--- config.mk ---
export PLATFORM = asap7
export DESIGN_NAME = alu_req_arbiter_flat
export DESIGN_NICKNAME = d
export VERILOG_FILES = /design/src/rtl/alu_req_arbiter_if.sv /design/src/rtl/alu_req_arbiter.sv /design/src/flat_wrapper.sv
export SDC_FILE = /design/constraint.sdc
export NUM_CORES = 1
export LEC_CHECK = 0
export BUFFER_PORTS_ARGS = -buffer_cell BUFx2_ASAP7_75t_R
export CAP_MARGIN = 40
export CORE_MARGIN = 0.5
export CORE_UTILIZATION = 45
export CORNER = WC
export CTS_BUF_LIST = BUFx8_ASAP7_75t_R
export DETAILED_ROUTE_END_ITERATION = 8
export GPL_ROUTABILITY_DRIVEN = 0
export PLACE_DENSITY = 0.81
export SLEW_MARGIN = 10
export SYNTH_ARGS = -nofsm -noshare
export SYNTH_HDL_FRONTEND = slang
export SYNTH_SLANG_ARGS = --single-unit
--- constraint.sdc ---
# times in ps, capacitances in fF
create_clock -name clk -period 890 [get_ports clk]
set_clock_uncertainty 15 [all_clocks]
set_input_delay 44.5 -clock clk [delete_from_list [all_inputs] [get_ports clk]]
set_output_delay 44.5 -clock clk [all_outputs]
set_load 1 [all_outputs]
--- src/rtl/alu_req_arbiter_if.sv ---
// Request/response handshake bundle between ALU requesters and alu_req_arbiter.
// master = requester/consumer side, slave = arbiter side.
interface alu_req_arbiter_if #(
  parameter int NREQ = 4,
  parameter int W    = 32
);
  localparam int IDW = $clog2(NREQ);

  logic [NREQ-1:0]   req_valid;
  logic [NREQ-1:0]   req_ready;
  logic [3*NREQ-1:0] req_f;
  logic [W*NREQ-1:0] req_a;
  logic [W*NREQ-1:0] req_b;
  logic              rsp_valid;
  logic              rsp_ready;
  logic [IDW-1:0]    rsp_id;
  logic [W-1:0]      rsp_y;
  logic              rsp_zero;
  logic              rsp_err;

  modport master (
    output req_valid, req_f, req_a, req_b, rsp_ready,
    input  req_ready, rsp_valid, rsp_id, rsp_y, rsp_zero, rsp_err
  );

  modport slave (
    input  req_valid, req_f, req_a, req_b, rsp_ready,
    output req_ready, rsp_valid, rsp_id, rsp_y, rsp_zero, rsp_err
  );
endinterface

--- src/rtl/alu_req_arbiter.sv ---
// Round-robin arbiter sharing one combinational ALU among NREQ requesters.
// Define ALU_OPCHECK_EN to reject f=3'b011 with rsp_err instead of issuing it.
module alu_req_arbiter #(
  parameter int NREQ = 4,
  parameter int W    = 32
) (
  input  logic         clk,
  input  logic         reset,
  alu_req_arbiter_if.slave bus,
  output logic [2:0]   alu_f,
  output logic [W-1:0] alu_a,
  output logic [W-1:0] alu_b,
  input  logic [W-1:0] alu_y,
  input  logic         alu_zero
);
  localparam int IDW = $clog2(NREQ);

  localparam logic [1:0] S_IDLE  = 2'd0;
  localparam logic [1:0] S_ISSUE = 2'd1;
  localparam logic [1:0] S_RESP  = 2'd2;

  logic [1:0]     state;
  logic [IDW-1:0] rr_ptr;
  logic [IDW-1:0] winner;
  logic [IDW:0]   pos;
  logic           found;
  logic [NREQ-1:0] grant;
  logic           accept;
  logic           illegal;
  logic [2:0]     sel_f;
  logic [W-1:0]   sel_a;
  logic [W-1:0]   sel_b;

  logic           rsp_valid;
  logic [IDW-1:0] rsp_id;
  logic [W-1:0]   rsp_y;
  logic           rsp_zero;
  logic           rsp_err;

  // Scan from rr_ptr upward with wrap; the first valid requester wins.
  always_comb begin
    found  = 1'b0;
    winner = '0;
    pos    = '0;
    for (int k = 0; k < NREQ; k++) begin
      pos = {1'b0, rr_ptr} + (IDW+1)'(k);
      if (pos >= (IDW+1)'(NREQ))
        pos = pos - (IDW+1)'(NREQ);
      for (int i = 0; i < NREQ; i++) begin
        if (!found && bus.req_valid[i] && pos == (IDW+1)'(i)) begin
          found  = 1'b1;
          winner = IDW'(i);
        end
      end
    end
  end

  always_comb begin
    grant = '0;
    sel_f = '0;
    sel_a = '0;
    sel_b = '0;
    for (int i = 0; i < NREQ; i++) begin
      grant[i] = reset && (state == S_IDLE) && found &&
                 (winner == IDW'(i));
      if (winner == IDW'(i)) begin
        sel_f = bus.req_f[3*i +: 3];
        sel_a = bus.req_a[W*i +: W];
        sel_b = bus.req_b[W*i +: W];
      end
    end
  end

  assign accept = |grant;

`ifdef ALU_OPCHECK_EN
  assign illegal = (sel_f == 3'b011);
`else
  assign illegal = 1'b0;
`endif

  always_ff @(posedge clk or negedge reset) begin
    if (!reset) begin
      state     <= S_IDLE;
      rr_ptr    <= '0;
      rsp_valid <= 1'b0;
      rsp_id    <= '0;
      rsp_y     <= '0;
      rsp_zero  <= 1'b0;
      rsp_err   <= 1'b0;
      alu_f     <= '0;
      alu_a     <= '0;
      alu_b     <= '0;
    end else begin
      case (state)
        S_IDLE: begin
          if (accept) begin
            rsp_id <= winner;
            rr_ptr <= (winner == IDW'(NREQ-1)) ? '0 : winner + 1'b1;
            if (illegal) begin
              // Rejected ops bypass the ALU and leave its operands untouched.
              rsp_valid <= 1'b1;
              rsp_y     <= '0;
              rsp_zero  <= 1'b0;
              rsp_err   <= 1'b1;
              state     <= S_RESP;
            end else begin
              alu_f   <= sel_f;
              alu_a   <= sel_a;
              alu_b   <= sel_b;
              rsp_err <= 1'b0;
              state   <= S_ISSUE;
            end
          end
        end
        S_ISSUE: begin
          rsp_y     <= alu_y;
          rsp_zero  <= alu_zero;
          rsp_valid <= 1'b1;
          state     <= S_RESP;
        end
        S_RESP: begin
          if (bus.rsp_ready) begin
            rsp_valid <= 1'b0;
            state     <= S_IDLE;
          end
        end
        default: state <= S_IDLE;
      endcase
    end
  end

  assign bus.req_ready = grant;
  assign bus.rsp_valid = rsp_valid;
  assign bus.rsp_id    = rsp_id;
  assign bus.rsp_y     = rsp_y;
  assign bus.rsp_zero  = rsp_zero;
  assign bus.rsp_err   = rsp_err;
endmodule

--- src/flat_wrapper.sv ---
// flat-port wrapper written by rule: the top's interface ports become plain ports
module alu_req_arbiter_flat 
#(
  parameter int NREQ = 4,
  parameter int W    = 32
)
  (clk, reset, alu_f, alu_a, alu_b, alu_y, alu_zero, bus_req_valid, bus_req_f, bus_req_a, bus_req_b, bus_rsp_ready, bus_req_ready, bus_rsp_valid, bus_rsp_id, bus_rsp_y, bus_rsp_zero, bus_rsp_err);
  alu_req_arbiter_if #(.NREQ(NREQ), .W(W)) bus_i ();
  input  logic clk;
  input  logic reset;
  output logic [2:0] alu_f;
  output logic [W-1:0] alu_a;
  output logic [W-1:0] alu_b;
  input  logic [W-1:0] alu_y;
  input  logic alu_zero;
  input wire logic [$bits(bus_i.req_valid)-1:0] bus_req_valid;
  input wire logic [$bits(bus_i.req_f)-1:0] bus_req_f;
  input wire logic [$bits(bus_i.req_a)-1:0] bus_req_a;
  input wire logic [$bits(bus_i.req_b)-1:0] bus_req_b;
  input wire logic [$bits(bus_i.rsp_ready)-1:0] bus_rsp_ready;
  output wire logic [$bits(bus_i.req_ready)-1:0] bus_req_ready;
  output wire logic [$bits(bus_i.rsp_valid)-1:0] bus_rsp_valid;
  output wire logic [$bits(bus_i.rsp_id)-1:0] bus_rsp_id;
  output wire logic [$bits(bus_i.rsp_y)-1:0] bus_rsp_y;
  output wire logic [$bits(bus_i.rsp_zero)-1:0] bus_rsp_zero;
  output wire logic [$bits(bus_i.rsp_err)-1:0] bus_rsp_err;
  assign bus_i.req_valid = bus_req_valid;
  assign bus_i.req_f = bus_req_f;
  assign bus_i.req_a = bus_req_a;
  assign bus_i.req_b = bus_req_b;
  assign bus_i.rsp_ready = bus_rsp_ready;
  assign bus_req_ready = bus_i.req_ready;
  assign bus_rsp_valid = bus_i.rsp_valid;
  assign bus_rsp_id = bus_i.rsp_id;
  assign bus_rsp_y = bus_i.rsp_y;
  assign bus_rsp_zero = bus_i.rsp_zero;
  assign bus_rsp_err = bus_i.rsp_err;
  alu_req_arbiter #(.NREQ(NREQ), .W(W)) u_core (.clk(clk), .reset(reset), .bus(bus_i), .alu_f(alu_f), .alu_a(alu_a), .alu_b(alu_b), .alu_y(alu_y), .alu_zero(alu_zero));
endmodule
==> metrics.txt, run 1 <==
Worst Tran Pin Value=247 ps; sequential group share of total power=0.340; number of clock sinks=107; Hold Startpoint=bus_rsp_ready; Die Height=15.0 um; power spent charging and discharging nets=0.000224 W; count of routing violations after the opening detailed-route iteration=289; Setup TNS=0 ps; Die ar.=226 sq um; cell with the most instances after synthesis=INVx1_ASAP7_75t_R; kind of end point of the critical path=primary output; Storage cell area=40.6 sq um; number of unique standard cell types used by synthesis=28; post-detailed-route via-to-cell ratio=7.19; worst reg2reg path endpoint=u_core.alu_b[22]$_DFFE_PN0P_; placeable core region=193 sq um; M2 layer wirelength in the final routing=870 um; first-pass detailed-route iteration total=4; routed length per placed instance=2.29 um; CP Data Arrival Time=618 ps; post-CTS setup repair buffer count=0; number of antenna repair diodes=0; number of cells on the worst hold path=4; arithmetic-cell share of the synthesized area counting full adders, half adders and majority gates=0; top cells by count, synth=INVx1_ASAP7_75t_R (110), AO21x1_ASAP7_75t_R (108), DFFASRHQNx1_ASAP7_75t_R (107); fraction of layout cells with a size suffix above 1=0.567; Setup-failing EPs final=0; setup slack after layout=213 ps; Gate Count Post-Synth=588; Ys Warns=1; source-to-sink clock delay at the later pin of the worst-skew pair=79 ps; routed wire length on M4=472 um; Yosys reg bits=107; wire length of the first global-routing pass=4.23 mm; kind of start point of the critical path=flip-flop; fraction of the mapped netlist area in compound gates=0.374; area of the mapped netlist=88.8 sq um; DPL Wire Length=2.07 mm; depth of the CTS H-tree=3; Routed Wire Length=2.78 mm; Max-Cap Viols=0; max-slew headroom at the worst pin=0.227; period utilization=0.761; Async SR Flop Fraction=1.00; Top-Level Pins=416; average footprint of a synthesized cell=0.151 sq um; row count=51; share of the synthesized netlist area taken by xor and xnor gates=0; antenna-violating nets left=0; simple-gate portion of the synthesized area=0.0470; pwr/cell area=5000 nW/um^2; count of pins over their slew limit=0; crit path max fanout=39; Inserted Clock Buffers=9; total design power=0.000639 W; CTS root buffer=BUFx8_ASAP7_75t_R; clock-pin slew on the worst setup and hold paths=30 ps; Tightest Hold Check Type=in2reg; buffers added on ports=414; area of the multi-input gates=37.4 sq um; status=completed; proportion of power drawn by the clock network=0.115; area grow syn2layout=44.0%; worst reg2reg path startpoint=u_core.rr_ptr[0]$_DFFE_PN0P_; net switching share of the total power=0.350; Residual DRC=0; leading cell types by total area after synthesis=DFFASRHQNx1_ASAP7_75t_R (46%), AO222x2_ASAP7_75t_R (13%), OA22x2_ASAP7_75t_R (11%); maximum number of pins on one net before global-route repair=66; Highest Clock Rate=1.48 GHz; static leakage=1200 nW; core utilization of the finished layout=0.664; worst-case hold path end point=u_core.state[1]$_DFFE_PN0P_; clock tree from TritonCTS=done; data required time at the worst endpoint=831 ps; via count of the routed design=8740; final number of hold-violating endpoints=0; minimum setup slack after placement=284 ps; setup repair after global routing missed its margin=false; proportion of synthesized chip area in sequential cells=0.457; Layout fillers=1006; setup slack on the worst flop-to-flop path=288 ps; cell internal power dissipation=0.000414 W; Nets=1416; minimum clock period after layout=677 ps; Routed M3 length=1.22 mm; share of Yosys cell area claimed by the top area cell type=0.457; Crit Path Class=reg2out; combinational share of power=0.546; cell accounting for the most synthesized area=DFFASRHQNx1_ASAP7_75t_R; vias in the first global route=8379; initial cell density of the core=0.461; peak supply drop=1.56 mV; total routing usage reported by global routing=0.146; worst reg-to-reg path cell count=5; aggregate global routing overflow=0; Longest Clk Path Bufs=2; primary flip-flop cell chosen by synthesis mapping=DFFASRHQNx1_ASAP7_75t_R; main combinational cell family by area after synthesis=compound AO/OA/AOI/OAI gates; die width=15.0 um
[routing by layer]
| layer | vias up | share of wire | global-route usage |
|---|---|---|---|
| M1 | 3103 | - | - |
| M2 | 4410 | 0.31 | 0.331 |
| M3 | 954 | 0.44 | 0.266 |
| M4 | 271 | 0.17 | 0.0637 |
| M5 | 2 | 0.076 | 0.0657 |
| M6 | 0 | 0 | 0 |
| M7 | - | 0 | 0 |
[metrics by stage]
| step | instance area, sq um | hold slack [ps] | cells |
|---|---|---|---|
| global route | 128 | 6.21 | 1215 |
| finish | 128 | 9.75 | 1215 |
| floorplan | 93.4 | 1.25 | 694 |
| CTS | 127 | 6.22 | 1213 |
| detailed placement | 122 | 70.4 | 1160 |
| global placement | 122 | 69.3 | 1160 |
[power by group through the flow]
stage / Clock (W) / Sequential (W) / Combinational [W]
6_report: 0.0000733 / 0.000217 / 0.000349
5_1_grt: 0.0000768 / 0.000220 / 0.000364
4_1_cts: 0.0000738 / 0.000217 / 0.000345
3_5_place_dp: 0 / 0.000221 / 0.000341
3_3_place_gp: 0 / 0.000219 / 0.000339
2_1_floorplan: 0 / 0.000216 / 0.000251
[sequential cells by signal (all words and copies together) (netlist names)]
| register | cells |
|---|---|
| u_core.alu_a | 32 |
| u_core.bus.rsp_valid | 1 |
| u_core.bus.rsp_zero | 1 |
| u_core.alu_b | 32 |
| u_core.bus.rsp_y | 32 |
| u_core.state | 2 |
| u_core.rr_ptr | 2 |
| u_core.bus.rsp_id | 2 |
| u_core.alu_f | 3 |
[layout make-up]
class | instances | share of cell area
clock inverter | 7 | 0.0105
sequential | 107 | 0.317
clock buffer | 9 | 0.0123
tap | 102 | 0.0233
timing repair buffer | 463 | 0.268
inverter | 112 | 0.0395
multi-input combinational | 307 | 0.292
tie | 108 | 0.0369
[how the worst max path moves through the flow]
stage | from | to | slack (ps) | cells past startpoint
2_1_floorplan | u_core.rr_ptr[1]$_DFFE_PN0P_ | u_core.alu_b[23]$_DFFE_PN0P_ | 456 | 9
3_3_place_gp | reset | u_core.alu_a[3]$_DFFE_PN0P_ | 286 | 6
3_5_place_dp | reset | u_core.alu_f[2]$_DFFE_PN0P_ | 284 | 6
4_1_cts | u_core.rr_ptr[0]$_DFFE_PN0P_ | bus_req_ready[2] | 200 | 6
5_1_grt | u_core.rr_ptr[1]$_DFFE_PN0P_ | bus_req_ready[1] | 190 | 6
6_report | u_core.rr_ptr[0]$_DFFE_PN0P_ | bus_req_ready[1] | 213 | 5
[kinds of logic after synthesis]
kind of cell	count (synthesis)
flops	107
other cells	2
simple gates	47
compound gates	260
buf+inv	172
[layout by cell type, fill, tap and decap left out, types with 2 or more instances in the layout]
cell type / instances
CKINVDCx5p33_ASAP7_75t_R: 2
INVx3_ASAP7_75t_R: 3
AO221x1_ASAP7_75t_R: 2
AO21x1_ASAP7_75t_R: 107
BUFx5_ASAP7_75t_R: 2
BUFx2_ASAP7_75t_R: 453
BUFx3_ASAP7_75t_R: 5
INVx5_ASAP7_75t_R: 2
AOI21x1_ASAP7_75t_R: 6
TIEHIx1_ASAP7_75t_R: 107
DFFASRHQNx1_ASAP7_75t_R: 107
INVx1_ASAP7_75t_R: 109
AO222x2_ASAP7_75t_R: 67
NAND2x1_ASAP7_75t_R: 2
BUFx8_ASAP7_75t_R: 9
BUFx12_ASAP7_75t_R: 2
AND2x2_ASAP7_75t_R: 6
OA211x2_ASAP7_75t_R: 4
AND3x1_ASAP7_75t_R: 34
OR3x1_ASAP7_75t_R: 3
OA22x2_ASAP7_75t_R: 68
[worst max-delay path, stage by stage (launching register included)]
cell and delay, ps:
DFFASRHQNx1_ASAP7_75t_R 138, INVx1_ASAP7_75t_R 54, OA211x2_ASAP7_75t_R 144, BUFx3_ASAP7_75t_R 113, AND2x2_ASAP7_75t_R 52, BUFx2_ASAP7_75t_R 28
[repair_timing]
action                    in CTS  in global routing
hold buffers                  37                  0
hold endpoints to repair      77                  0
resized for setup              0                  0
Power figures use the tool's default switching activity.
==> inputs of run 2 (changes only) <==
- CORE_UTILIZATION: 45 -> 42
- PLACE_DENSITY: 0.81 -> 0.8
- clock period: 890 -> 595 ps (I/O delays scaled with it)
==> run 2 against run 1 <==
Via count grew 4.4%; flip-flop and latch count unchanged; register-to-register slack worse by 220 ps; clock power up 51%; largest power group unchanged; sequential share of layout area shrank 1.2 points; sequential power rose by 50%; worst hold slack got worse by 6.5 ps.
==> metrics.txt, run 2 (synthesized netlist as in run 1, its figures left out) <==
status=completed; via count of the routed design=9121 (+4.4%); Top-Level Pins=416 (unchanged); static leakage=1270 nW (+6.2%); worst reg2reg path startpoint=u_core.rr_ptr[1]$_DFFE_PN0P_; worst-case hold path end point=u_core.alu_b[15]$_DFFE_PN0P_; M2 layer wirelength in the final routing=827 um (-4.9%); die width=15.5 um (+3.3%); Tightest Hold Check Type=in2reg; count of pins over their slew limit=0 (unchanged); total routing usage reported by global routing=0.138 (-0.00793); number of cells on the worst hold path=3 (-1); most common library cell in the layout ignoring fill and taps=BUFx2_ASAP7_75t_R; Regs by FF count=u_core.alu_a: 32 flops, u_core.alu_b: 32 flops, u_core.bus.rsp_y: 32 flops; clock tree from TritonCTS=done; DPL Wire Length=2.06 mm (-0.63%); post-detailed-route via-to-cell ratio=7.06 (-1.9%); Inserted Clock Buffers=9 (unchanged); routed wire length on M4=479 um (+1.5%); count of routing violations after the opening detailed-route iteration=216 (-25%); number of antenna repair diodes=0 (unchanged); depth of the CTS H-tree=3 (unchanged); Highest Clock Rate=1.80 GHz; Critical Path, Cell by Cell=INVx8 -> OAI21x1 -> OA211x2 -> BUFx2 -> AND2x2 -> BUFx2; pwr/cell area=7230 nW/um^2 (+45%); minimum clock period after layout=556 ps; antenna-violating nets left=0 (unchanged); uppermost routed layer=M5; kind of end point of the critical path=primary output; Routed M3 length=1.32 mm (+7.6%); buffers added on ports=414 (unchanged); Max-Cap Viols=0 (unchanged); max-slew headroom at the worst pin=0.308 (+0.0807); area grow syn2layout=49.9%; setup repair after global routing missed its margin=false; Longest Clk Path Bufs=2 (unchanged); slowest CP cell=DFFASRHQNx1_ASAP7_75t_R; Post-Route Hold Slack=3.22 ps (-6.53 ps); worst reg2reg path endpoint=u_core.alu_a[8]$_DFFE_PN0P_; stage delay of the slowest cell on the critical path=153 ps (+10 ps); initial cell density of the core=0.429 (-0.0323); placeable core region=207 sq um (+7.5%); kind of start point of the critical path=flip-flop; number of clock sinks=107 (unchanged); Hold Startpoint=bus_req_b[79]; Nets=1489 (+5.2%); post-CTS setup repair buffer count=0 (unchanged); row count=53 (+3.9%); period utilization=0.935; maximum number of pins on one net before global-route repair=72 (+9.1%); Setup-failing EPs final=0 (unchanged); source-to-sink clock delay at the later pin of the worst-skew pair=79 ps (about the same); data required time at the worst endpoint=550 ps (-280 ps); number of resized instances in the post-cts repair step=0 (unchanged); most frequent cells in the layout=BUFx2_ASAP7_75t_R (524), INVx1_ASAP7_75t_R (109), AO21x1_ASAP7_75t_R (107), DFFASRHQNx1_ASAP7_75t_R (107), TIEHIx1_ASAP7_75t_R (107); Worst Tran Pin Value=222 ps (-25.8 ps); crit path max fanout=17 (-56%); Routed Wire Length=2.82 mm (+1.5%); CP Data Arrival Time=511 ps (-106 ps); vias in the first global route=8876 (+5.9%); cell mode on critical path=BUFx2_ASAP7_75t_R; number of buffers inserted for hold repair after clock tree synthesis=104 (+180%); final number of hold-violating endpoints=0 (unchanged); Die ar.=242 sq um (+6.7%); Die Height=15.5 um (+3.3%); peak supply drop=2.04 mV (+31%); Residual DRC=0 (unchanged); aggregate global routing overflow=0 (unchanged); clock-pin slew on the worst setup and hold paths=30 ps (about the same); setup slack on the worst flop-to-flop path=70 ps (-218 ps); wire length of the first global-routing pass=4.35 mm (+2.9%); first-pass detailed-route iteration total=4 (unchanged); worst reg-to-reg path cell count=6 (+1); CTS root buffer=BUFx8_ASAP7_75t_R; Crit Path Class=reg2out; Setup TNS=0 ps (unchanged); routed length per placed instance=2.18 um (-4.6%); fraction of layout cells with a size suffix above 1=0.594 (+0.0267)
## run 2: final cells by class
class	count	area, sq um
fill	1041	74.0
tie	108	4.72
multi-input combinational	307	37.4
clock inverter	6	0.802
sequential	107	40.6
inverter	112	5.04
clock buffer	10	1.75
tap	106	3.09
timing repair buffer	536	39.7
## run 2: layer usage
metal  up-vias  global-route usage
M1        3249                   -
M2        4623               0.291
M3         992               0.273
M4         257              0.0612
M5           0              0.0564
M6           0                   0
M7           -                   0
## run 2: where the power goes
| part | total (W) | internal [W] | switching (W) |
|---|---|---|---|
| combinational | 0.000527 | 0.000282 | 0.000243 |
| clock | 0.000111 | 0.0000498 | 0.0000608 |
| sequential | 0.000325 | 0.000296 | 0.0000286 |
## run 2: critical path: cells and delay by family, from the launching register on
family | cells | cell delay (ps)
AO/OA/AOI/OAI | 2 | 97
flip-flops | 1 | 153
buffers and inverters | 3 | 132
AND/OR/NAND/NOR | 1 | 47
## run 2: per-stage QoR
step | utilization | std cells | setup WS (ps) | power [W] | cell area [sq um]
finish | 0.643 | 1292 | 38.9 | 0.000962 | 133
global route | 0.643 | 1292 | 18.4 | 0.000994 | 133
CTS | 0.643 | 1292 | 38.2 | 0.000961 | 133
detailed placement | 0.594 | 1172 | 85.2 | 0.000842 | 123
global placement | 0.594 | 1172 | 89.6 | 0.000836 | 123
floorplan | - | 694 | 161 | 0.000698 | 93.4
## run 2: worst max path at each step
stage	start	cells past startpoint	slack, ps	end
CTS	u_core.rr_ptr[1]$_DFFE_PN0P_	6	38	bus_req_ready[1]
finish	u_core.rr_ptr[1]$_DFFE_PN0P_	6	39	bus_req_ready[1]
global route	u_core.rr_ptr[1]$_DFFE_PN0P_	6	18	bus_req_ready[1]
floorplan	u_core.rr_ptr[1]$_DFFE_PN0P_	9	161	u_core.alu_b[23]$_DFFE_PN0P_
detailed placement	u_core.rr_ptr[1]$_DFFE_PN0P_	6	85	u_core.alu_b[3]$_DFFE_PN0P_
global placement	u_core.rr_ptr[1]$_DFFE_PN0P_	6	90	u_core.alu_a[5]$_DFFE_PN0P_
==> inputs of run 3 (changes only) <==
- REMOVE_ABC_BUFFERS: default -> 1
==> run 3 against run 2 <==
Global-route usage increased by 0.49 points; register-to-register slack gained 14 ps; power increased by 0.20%; non-clock buffer count down 1; maximum frequency increased by 1.3%; final cell count about the same; first-iteration DRC count shrank 18%; worst setup slack better by 7.0 ps; worst hold slack gained 1.5 ps.
==> metrics.txt, run 3 (synthesized netlist as in run 1, its figures left out) <==
static leakage=1270 nW (-0.42%); data required time at the worst endpoint=550 ps (about the same); kind of start point of the critical path=flip-flop; Routed Wire Length=2.94 mm (+4.3%); period utilization=0.923 (-0.0117); Max-Cap Viols=0 (unchanged); slowest CP cell=DFFASRHQNx1_ASAP7_75t_R; vias in the first global route=8708 (-1.9%); total routing usage reported by global routing=0.143 (+0.00494); first-pass detailed-route iteration total=4 (unchanged); source-to-sink clock delay at the later pin of the worst-skew pair=80 ps (about the same); max-slew headroom at the worst pin=0.248 (-0.0600); status=completed; most common library cell in the layout ignoring fill and taps=BUFx2_ASAP7_75t_R; kind of cell adding the most delay to the critical path=flip-flops; depth of the CTS H-tree=3 (unchanged); post-detailed-route via-to-cell ratio=7.14 (+1.1%); Setup-failing EPs final=0 (unchanged); Placed Instances=1170 (-0.17%); most frequent cells in the layout=BUFx2_ASAP7_75t_R (519), INVx1_ASAP7_75t_R (109), AO21x1_ASAP7_75t_R (107), DFFASRHQNx1_ASAP7_75t_R (107), TIEHIx1_ASAP7_75t_R (107); Longest Clk Path Bufs=2 (unchanged); CP Data Arrival Time=504 ps (-7 ps); DPL Wire Length=2.10 mm (+2.0%); worst-case hold path end point=u_core.alu_b[9]$_DFFE_PN0P_; Highest Clock Rate=1.82 GHz (+1.3%); antenna-violating nets left=0 (unchanged); Hold Startpoint=bus_req_b[9]; peak supply drop=2.17 mV (+6.6%); number of buffer and inverter stages on the critical path=3 (unchanged); count of routing violations after the opening detailed-route iteration=178 (-18%); fraction of layout cells with a size suffix above 1=0.593 (about the same); routed length per placed instance=2.28 um (+4.3%); number of cells on the worst hold path=3 (unchanged); row count=53 (unchanged); count of pins over their slew limit=0 (unchanged); Post-Layout Cell Count=1291 (-0.077%); Post-Route Hold Slack=4.69 ps (+1.47 ps); buffers added on ports=414 (unchanged); aggregate global routing overflow=0 (unchanged); Crit Path Class=reg2out; final number of hold-violating endpoints=0 (unchanged); kind of end point of the critical path=primary output; minimum setup slack after placement=89.3 ps (+4.13 ps); Inserted Clock Buffers=9 (unchanged); placeable core region=207 sq um (unchanged); clock tree from TritonCTS=done; die width=15.5 um (unchanged); total design power=0.000964 W (+0.20%); area grow syn2layout=49.6%; CTS root buffer=BUFx8_ASAP7_75t_R; Residual DRC=0 (unchanged); setup repair after global routing missed its margin=false; clock-pin slew on the worst setup and hold paths=29 ps (about the same); minimum clock period after layout=549 ps (-6.97 ps); pwr/cell area=7260 nW/um^2 (+0.35%); worst reg2reg path startpoint=u_core.rr_ptr[1]$_DFFE_PN0P_; worst reg2reg path endpoint=u_core.alu_b[23]$_DFFE_PN0P_; Die Height=15.5 um (unchanged); wire length of the first global-routing pass=4.44 mm (+2.0%); stage delay of the slowest cell on the critical path=152 ps (-2 ps); Tightest Hold Check Type=in2reg; number of antenna repair diodes=0 (unchanged); Die ar.=242 sq um (unchanged); setup slack on the worst flop-to-flop path=84 ps (+14 ps); crit path max fanout=34 (+17); post-CTS setup repair buffer count=0 (unchanged); Critical Path, Cell by Cell=INVx8 -> OAI21x1 -> OA211x2 -> BUFx3 -> AND2x2 -> BUFx2; setup slack after layout=45.9 ps (+6.97 ps); Regs by FF count=u_core.alu_a: 32 flops, u_core.alu_b: 32 flops, u_core.bus.rsp_y: 32 flops; number of clock sinks=107 (unchanged); core utilization of the finished layout=0.642 (-0.000986); maximum number of pins on one net before global-route repair=72 (unchanged); Top-Level Pins=416 (unchanged); initial cell density of the core=0.429 (unchanged); worst reg-to-reg path cell count=6 (unchanged); Nets=1488 (-0.067%); via count of the routed design=9215 (+1.0%); Worst Tran Pin Value=241 ps (+19.2 ps)
## run 3: what timing repair did
action,in CTS,in global routing
hold buffers,103,2
setup endpoints to repair,0,1
resized for setup,0,1
hold endpoints to repair,118,2
## run 3: power breakdown
part	leakage [nW]	switching, W	total, W	internal, W
Sequential	268	0.0000293	0.000326	0.000296
Clock	42.7	0.0000603	0.000110	0.0000496
Combinational	959	0.000245	0.000529	0.000282
## run 3: worst max path at each step
| stage | startpoint | cells past startpoint | end | slack (ps) |
|---|---|---|---|---|
| after detailed placement | u_core.rr_ptr[1]$_DFFE_PN0P_ | 6 | u_core.alu_b[23]$_DFFE_PN0P_ | 89 |
| after global routing | u_core.rr_ptr[1]$_DFFE_PN0P_ | 6 | bus_req_ready[1] | 34 |
| after floorplan | u_core.state[1]$_DFFE_PN0P_ | 5 | bus_req_ready[3] | -360 |
| final | u_core.rr_ptr[1]$_DFFE_PN0P_ | 6 | bus_req_ready[1] | 46 |
| after global placement | u_core.rr_ptr[1]$_DFFE_PN0P_ | 6 | u_core.alu_a[4]$_DFFE_PN0P_ | 92 |
| after CTS | u_core.rr_ptr[1]$_DFFE_PN0P_ | 6 | bus_req_ready[1] | 20 |
## run 3: layout make-up
cell class,count,area [sq um]
fillers,1017,74.2
flip-flops and latches,107,40.6
clock buffers,10,1.75
repair buffers,535,39.5
tie cells,108,4.72
clock inverters,6,0.787
inverters,112,5.04
well taps,106,3.09
multi-input cells,307,37.4
## run 3: metal layers
layer  track usage  wire length (um)  vias up  share of wire
M1               -                 -     3247              -
M2           0.316               903     4715           0.31
M3           0.273              1340     1057           0.45
M4          0.0719               539      196           0.18
M5          0.0463               160        0          0.054
M6               0                 0        0              0
M7               0                 0        -              0
## run 3: worst reg2reg max path, delay by kind of cell (launching register included)
kind / cells / stage delay (ps)
flops: 1 / 150
buf+inv: 2 / 101
compound gates: 4 / 238
## run 3: per-stage QoR
step	area [sq um]	TNS [ps]
4_1_cts	133	0
5_1_grt	133	0
3_3_place_gp	123	0
3_5_place_dp	123	0
6_report	133	0
2_1_floorplan	87.7	-22939
